[src/rtl/simple_proc_pkg.sv]
// Shared constants for the simple_proc execute core: sizes, opcodes, IR field positions.
package simple_proc_pkg;

  localparam int unsigned DATA_W_DEF  = 16;
  localparam int unsigned NUM_GPR_DEF = 32;

  localparam int unsigned OPER_W = 5;

  localparam logic [OPER_W-1:0] OP_MOVSGPR = 5'd0;
  localparam logic [OPER_W-1:0] OP_MOV     = 5'd1;
  localparam logic [OPER_W-1:0] OP_ADD     = 5'd2;
  localparam logic [OPER_W-1:0] OP_SUB     = 5'd3;
  localparam logic [OPER_W-1:0] OP_MUL     = 5'd4;

  // Instruction word field positions
  localparam int unsigned OPER_MSB  = 31;
  localparam int unsigned OPER_LSB  = 27;
  localparam int unsigned RDST_MSB  = 26;
  localparam int unsigned RDST_LSB  = 22;
  localparam int unsigned RSRC1_MSB = 21;
  localparam int unsigned RSRC1_LSB = 17;
  localparam int unsigned IMM_BIT   = 16;
  localparam int unsigned RSRC2_MSB = 15;
  localparam int unsigned RSRC2_LSB = 11;
  localparam int unsigned ISRC_MSB  = 15;
  localparam int unsigned ISRC_LSB  = 0;

endpackage

[src/rtl/simple_proc_alu.sv]
// Combinational execute unit: computes the GPR result, the multiply high half and
// which architectural registers the instruction updates.
module simple_proc_alu
  import simple_proc_pkg::*;
#(
  parameter int unsigned DATA_W = DATA_W_DEF
) (
  input  logic [OPER_W-1:0] oper_type,
  input  logic              imm_mode,
  input  logic [DATA_W-1:0] a,
  input  logic [DATA_W-1:0] b,
  input  logic [DATA_W-1:0] sgpr,
  output logic [DATA_W-1:0] result,
  output logic [DATA_W-1:0] mul_high,
  output logic              gpr_we,
  output logic              sgpr_we
);

  logic [2*DATA_W-1:0] product;

  // Full-width unsigned product; zero-extend so nothing is truncated before the multiply
  always_comb begin
    product  = {{DATA_W{1'b0}}, a} * {{DATA_W{1'b0}}, b};
    mul_high = product[2*DATA_W-1:DATA_W];
  end

  // Opcode decode; unknown opcodes leave both write enables low
  always_comb begin
    result  = '0;
    gpr_we  = 1'b0;
    sgpr_we = 1'b0;
    unique case (oper_type)
      OP_MOVSGPR: begin
        result = sgpr;
        gpr_we = 1'b1;
      end
      OP_MOV: begin
        // b already carries the immediate in immediate mode
        result = imm_mode ? b : a;
        gpr_we = 1'b1;
      end
      OP_ADD: begin
        result = a + b;
        gpr_we = 1'b1;
      end
      OP_SUB: begin
        result = a - b;
        gpr_we = 1'b1;
      end
      OP_MUL: begin
        result  = product[DATA_W-1:0];
        gpr_we  = 1'b1;
        sgpr_we = 1'b1;
      end
      default: begin
        result  = '0;
        gpr_we  = 1'b0;
        sgpr_we = 1'b0;
      end
    endcase
  end

endmodule

[src/rtl/simple_proc_core.sv]
// Execute stage: 32x16 GPR file plus SGPR, one instruction retired per valid clock edge.
module simple_proc_core
  import simple_proc_pkg::*;
#(
  parameter int unsigned DATA_W  = DATA_W_DEF,
  parameter int unsigned NUM_GPR = NUM_GPR_DEF
) (
  input  logic              clk,
  input  logic              sys_rst,
  input  logic [31:0]       instr_in,
  input  logic              instr_valid,
  input  logic [4:0]        dbg_addr,
  output logic [DATA_W-1:0] dbg_data,
  output logic [DATA_W-1:0] sgpr_out
);

  logic [DATA_W-1:0] gpr_q [NUM_GPR];
  logic [DATA_W-1:0] sgpr_q;

  logic [OPER_W-1:0] oper_type;
  logic [4:0]        rdst;
  logic [4:0]        rsrc1;
  logic [4:0]        rsrc2;
  logic              imm_mode;
  logic [15:0]       isrc;

  logic [DATA_W-1:0] op_a;
  logic [DATA_W-1:0] op_b;
  logic [DATA_W-1:0] alu_result;
  logic [DATA_W-1:0] alu_mul_high;
  logic              alu_gpr_we;
  logic              alu_sgpr_we;

  // Field extraction and operand fetch from pre-edge register state
  always_comb begin
    oper_type = instr_in[OPER_MSB:OPER_LSB];
    rdst      = instr_in[RDST_MSB:RDST_LSB];
    rsrc1     = instr_in[RSRC1_MSB:RSRC1_LSB];
    imm_mode  = instr_in[IMM_BIT];
    rsrc2     = instr_in[RSRC2_MSB:RSRC2_LSB];
    isrc      = instr_in[ISRC_MSB:ISRC_LSB];
    op_a      = gpr_q[rsrc1];
    op_b      = imm_mode ? DATA_W'(isrc) : gpr_q[rsrc2];
  end

  simple_proc_alu #(
    .DATA_W (DATA_W)
  ) u_alu (
    .oper_type (oper_type),
    .imm_mode  (imm_mode),
    .a         (op_a),
    .b         (op_b),
    .sgpr      (sgpr_q),
    .result    (alu_result),
    .mul_high  (alu_mul_high),
    .gpr_we    (alu_gpr_we),
    .sgpr_we   (alu_sgpr_we)
  );

  // Register file and SGPR update; reset wins over a concurrent valid instruction
  always_ff @(posedge clk) begin
    if (sys_rst) begin
      for (int i = 0; i < NUM_GPR; i++) begin
        gpr_q[i] <= '0;
      end
      sgpr_q <= '0;
    end else if (instr_valid) begin
      if (alu_gpr_we) begin
        gpr_q[rdst] <= alu_result;
      end
      if (alu_sgpr_we) begin
        sgpr_q <= alu_mul_high;
      end
    end
  end

  // Debug read port and SGPR view
  always_comb begin
    dbg_data = gpr_q[dbg_addr];
    sgpr_out = sgpr_q;
  end

endmodule

[config.mk]
export PLATFORM = asap7
export DESIGN_NAME = simple_proc_core
export DESIGN_NICKNAME = d
export VERILOG_FILES = /design/src/rtl/simple_proc_pkg.sv /design/src/rtl/simple_proc_alu.sv /design/src/rtl/simple_proc_core.sv
export SDC_FILE = /design/constraint.sdc
export NUM_CORES = 2
export LEC_CHECK = 0
export ABC_AREA = 1
export BUFFER_PORTS_ARGS = -buffer_cell BUFx4_ASAP7_75t_R
export CAP_MARGIN = 10
export CORE_ASPECT_RATIO = 1.75
export CORE_UTILIZATION = 29
export CORNER = BC
export DETAILED_ROUTE_END_ITERATION = 8
export GPL_ROUTABILITY_DRIVEN = 0
export MAX_ROUTING_LAYER = M5
export PLACE_DENSITY = 0.53
export SYNTH_ARGS = -nofsm -noshare
export SYNTH_HDL_FRONTEND = slang
export SYNTH_SLANG_ARGS = --single-unit
[constraint.sdc]
# times in ps, capacitances in fF
create_clock -name clk -period 950 [get_ports clk]
set_clock_uncertainty 5 [all_clocks]
set_input_delay 95 -clock clk [delete_from_list [all_inputs] [get_ports clk]]
set_output_delay 95 -clock clk [all_outputs]
set_load 0.5 [all_outputs]
### Word-level counts from Yosys, hierarchy flattened

Memory sizes are Yosys's and may differ from the RTL's.
Index checks and enable logic that the tools add are counted.

* mux-type cells: 14
* reduce and logical (&&, ||, !) cells: 4
* eq/ne operators: 4
* multipliers: 1
* add/subtract/negate cells: 2

Operators by type and width (number)
* $pmux 16 s5: 1
* $mux 16: 3
* $mul 16x16->32: 1
* $add 16x16->16: 1
* $reduce_or 16->1: 1
* $sub 16x16->16: 1
* $eq 5x2->1 const B: 2
* $mux 1: 9
* $eq 5x1->1 const B: 1
* $eq 5x3->1 const B: 1
* $logic_not 5->1: 1
* $mux 5: 1
* $reduce_or 5->1: 1
* $reduce_and 2->1: 1

* input port bits: 40
* logic and storage cells: 27
* register bits after elaboration: 16
* memories kept: 1
* memory bits (writable): 512
* output and inout bits: 32

Memories
* gpr_q: depth 32, bits a word 16, rd ports 3, clocked after memory_dff 0, write ports 32, line simple_proc_core.sv:17 `logic [DATA_W-1:0] gpr_q [NUM_GPR];`

### Longest topological paths before layout

* word-level depth: 9
* depth in mapped cells: 44
* depth with buffers taken out: 40

### Modules after synthesis

Synthesis repeated with hierarchy kept, for this count alone.

* cell total of the unflattened synthesis: 5894
* area, all modules: 727.732 µm²

Modules (own cells, without submodules)
* simple_proc_core: sequential area each 153.965 µm², area each 581.086 µm², instances 1, cells an instance 4456
* simple_proc_alu: sequential area each 0.000 µm², area each 146.646 µm², instances 1, cells an instance 1438

### Least setup slack after synthesis

OpenSTA, ideal clock, no wires.

* kind: input port to flip-flop
* start point: input port instr_in[17]
* end point: register sgpr_q[13] (netlist: sgpr_out[13])
* setup slack: 11.6 ps
* arrival time: 918.4 ps
* required time: 929.9 ps
* path buffers: 6
* stages on the path: 38
* library setup time: 15.1 ps
* cells stage by stage: BUFx6f -> INVx2 -> BUFx3 -> BUFx3 -> BUFx3 -> BUFx2 -> OA21x2 -> OAI21x1 -> AO21x1 -> AND3x1 -> OA21x2 -> NOR2x1 -> BUFx2 -> INVx1 -> NAND2x1 -> FAx1 -> FAx1 -> INVx1 -> [... 2 more ...] -> FAx1 -> INVx1 -> FAx1 -> INVx1 -> FAx1 -> XOR2x2 -> NAND2x1 -> OAI21x1 -> AND2x2 -> OA22x2 -> AO21x1 -> AO21x1 -> AO21x1 -> AO221x1 -> AO21x1 -> AO21x1 -> XOR2x2 -> OA21x2

* longest elaborated chain between the ends: 2

RTL lines
* start, declared: line simple_proc_core.sv:10 `input logic [31:0] instr_in,`
* $mem_v2 32x16
* $mul 16x16->32: line simple_proc_alu.sv:23 `product = {{DATA_W{1'b0}}, a} * {{DATA_W{1'b0}}, b};`
* end signal, assigned: line simple_proc_core.sv:72 `sgpr_q <= alu_mul_high;`
* end, declared: line simple_proc_core.sv:18 `logic [DATA_W-1:0] sgpr_q;`

Every way passes these cells.
A chain may end at the register's enable or synchronous reset.

### Final worst setup path

* start point: input port instr_in[17]
* end point: register sgpr_q[14] (netlist: sgpr_out[14])

Same word-level chain as after synthesis.

==> out/summary.txt <==
Outcome: finished clean
Worst path required time: 1009 ps
Initial core utilization: 29.2%
Wire length of the first global-routing pass: 34.5 mm
ANT nets after route: 0
Max incr delay on CP: 52 ps
Mapped Cells: 5883
Yosys reg bits: 528
M4 routed WL: 2.10 mm
Clock share of power: 23.5%
Final WL: 25.2 mm
Most frequent cells in the layout: AO21x1, INVx1, OA21x2
Worst Setup End Kind: register
Fillers: 10700
Root Driver: BUFx16f
WS Path Type: input pin to register
Prevailing post-synth register cell: DFFHQNx1
M3 routed WL: 13.9 mm
Synth top area share: 23.3%
Pre-CTS setup slack: -1.84 ps
Syn avg cell area: 0.112 um2
Yosys cell types: 40
GRT Residual Overflow: 0
CTS resizes: 0
Synth top area cells: DFFHQNx1, AO21x1, OA21x2, AO32x1, OAI21x1
Int Pwr: 2.23 mW
DIE AREA: 0.00248 mm2
Final setup violation count: 0
Ys async rst share: 0%
Largest net degree at the start of global routing: 92
Combinational share of power: 53.6%
Final #Nets: 5959
Seq pwr share: 22.9%
Crit Path Max Fanout: 15
Worst slew pin tran: 291 ps
Via density: 8.87
M2 wire length: 7.43 mm
Row count: 233
Die H: 65.1 um
Tightest Hold Check Type: register to register
Die X: 38.1 um
RSZ-0062 raised after global routing: false
First-pass DRT Iterations: 5
Power per cell area: 5290 mW/mm2
Fin worst setup slack: 67.0 ps
GR Util All Layers: 15.3%
Hold-fix buffers at CTS: 0
FMAX: 1130 MHz
Ant diodes: 0
Vias: 56100
Startpoint types: input pin
Most used cell, CP: AO21x1
Tmin final: 883 ps
Clk sinks: 528
Most common cell after layout, fill and taps aside: AO21x1
Deepest clock path buffer count: 3
Hpwl dp: 18.3 mm
Mapped Area: 661 um2
Worst skew pair latency: 80 ps
Vias in the first global route: 49500
MaxCap Viol Count: 0
I/O Buffers: 71
Critical Path AT: 942 ps
Syn_nets: 6120
CP Buf/Inv Count: 7
Max-slew violation count: 0
H-Tree Depth: 1
Synth area leader: DFFHQNx1
Peak supply drop: 3.59 mV
Seq/Total Area, Yosys: 23.3%
Sw Share: 38.8%
P_sw: 1.42 mW
Total power: 3.65 mW
Leakage: 429 nW
Slowest cell on the critical path: FAx1
Post-layout util: 30.4%
Residual DRC count: 0
Max-slew headroom: 9.10%
Placed cell count: 6275
Core area: 0.00227 mm2
Share of cells above drive strength 1: 24.6%
Fin crit share: 93.0%
P&R area growth vs syn: 4.37%
DR iter-0 viols: 1119
CTS tree: built
Setup Buffers After CTS: 0
Finished Layout Cells: 6327
Delay-heaviest family, CP: compound AO/OA/AOI/OAI gates
I/O Pins: 72
Routed len/inst: 3.99 um
Endpoints failing hold: 0
Reg clk slew, reported paths: 19 ps
Ys Warns: 1
CTS buffer count: 28
Final hold slack: 32.0 ps
registers in the layout, summed over array words and instances, names as in the netlist:
signal	cells
gpr_q	512
sgpr_out	16
logic make-up (layout without fill, tap and decap cells):
group | after synthesis | in the layout | synth area share (%)
AOI/OAI and AO/OA | 2621 | 2621 | 41.3
buffers and inverters | 1336 | 1197 | 11.5
and+or+nand+nor | 1068 | 1068 | 14.5
DFF | 528 | 528 | 23.3
adders and majority gates | 200 | 200 | 6.15
xor gates and xnor gates | 130 | 130 | 3.16
path summary, 6_finish.rpt:
kind	endpoint	startpoint	depth (start not counted)	slack, ps
setup reg to reg	sgpr_out[14]	gpr_q[11][2]	38	130
hold / removal	gpr_q[6][11]	gpr_q[6][11]	1	32
setup / recovery	sgpr_out[14]	instr_in[17]	38	67
hold reg to reg	gpr_q[6][11]	gpr_q[6][11]	1	32
worst register-to-register path, delay by kind of cell (launching register included):
kind                     cells  stage delay (ps)
buffers and inverters        7              106
adder cells (fa/ha/maj)      5              182
AND/OR/NAND/NOR              8              151
AO/OA/AOI/OAI               18              319
flip-flops                   1               46
Yosys cell counts, drive strengths merged, types with 9 or more instances:
library cell and instances:
AO32 355, OA211 12, AND3 83, INV 821, FA 197, XOR2 108
NOR2 278, DFFHQN 528, OA22 9, AND2 201, AOI21 151, AO21 999
NAND2 401, XNOR2 22, AO22 39, OAI22 97, OR2 80, BUF 515
OA21 571, OAI21 352, AO221 24
area by class of cell:
class,instances,area (um2),area share (%)
Inverter,821,36.3,5.27
Clock buffer,42,15.7,2.28
Timing Repair Buffer,324,34.0,4.93
Tap cell,583,17.0,2.47
Clock inverter,10,2.03,0.294
Multi-Input combinational cell,4019,431,62.4
Sequential cell,528,154,22.3
metal layers:
layer  GRT usage, %  vias up  part of all wire, %
M7                -        -                    0
M6                -        0                    0
M5             5.27        0                  7.2
M4             1.52      523                  8.3
M3             27.8     3918                   55
M2             21.9    32400                   29
M1                -    19300                    -
through the flow:
step                      cell area [um2]  setup TNS (ps)
after detailed placement              672           -1.84
after floorplan                       661               0
after global routing                  690               0
after global placement                672               0
final                                 690               0
after CTS                             690               0
power groups by stage:
stage	registers (mW)	logic, mW	clock network [mW]
after floorplan	0.867	1.68	0
after global placement	0.867	1.94	0
after detailed placement	0.867	1.95	0
after CTS	0.838	1.95	0.860
after global routing	0.835	2.03	0.882
final	0.836	1.95	0.857
(Power assumes the default switching activity.)
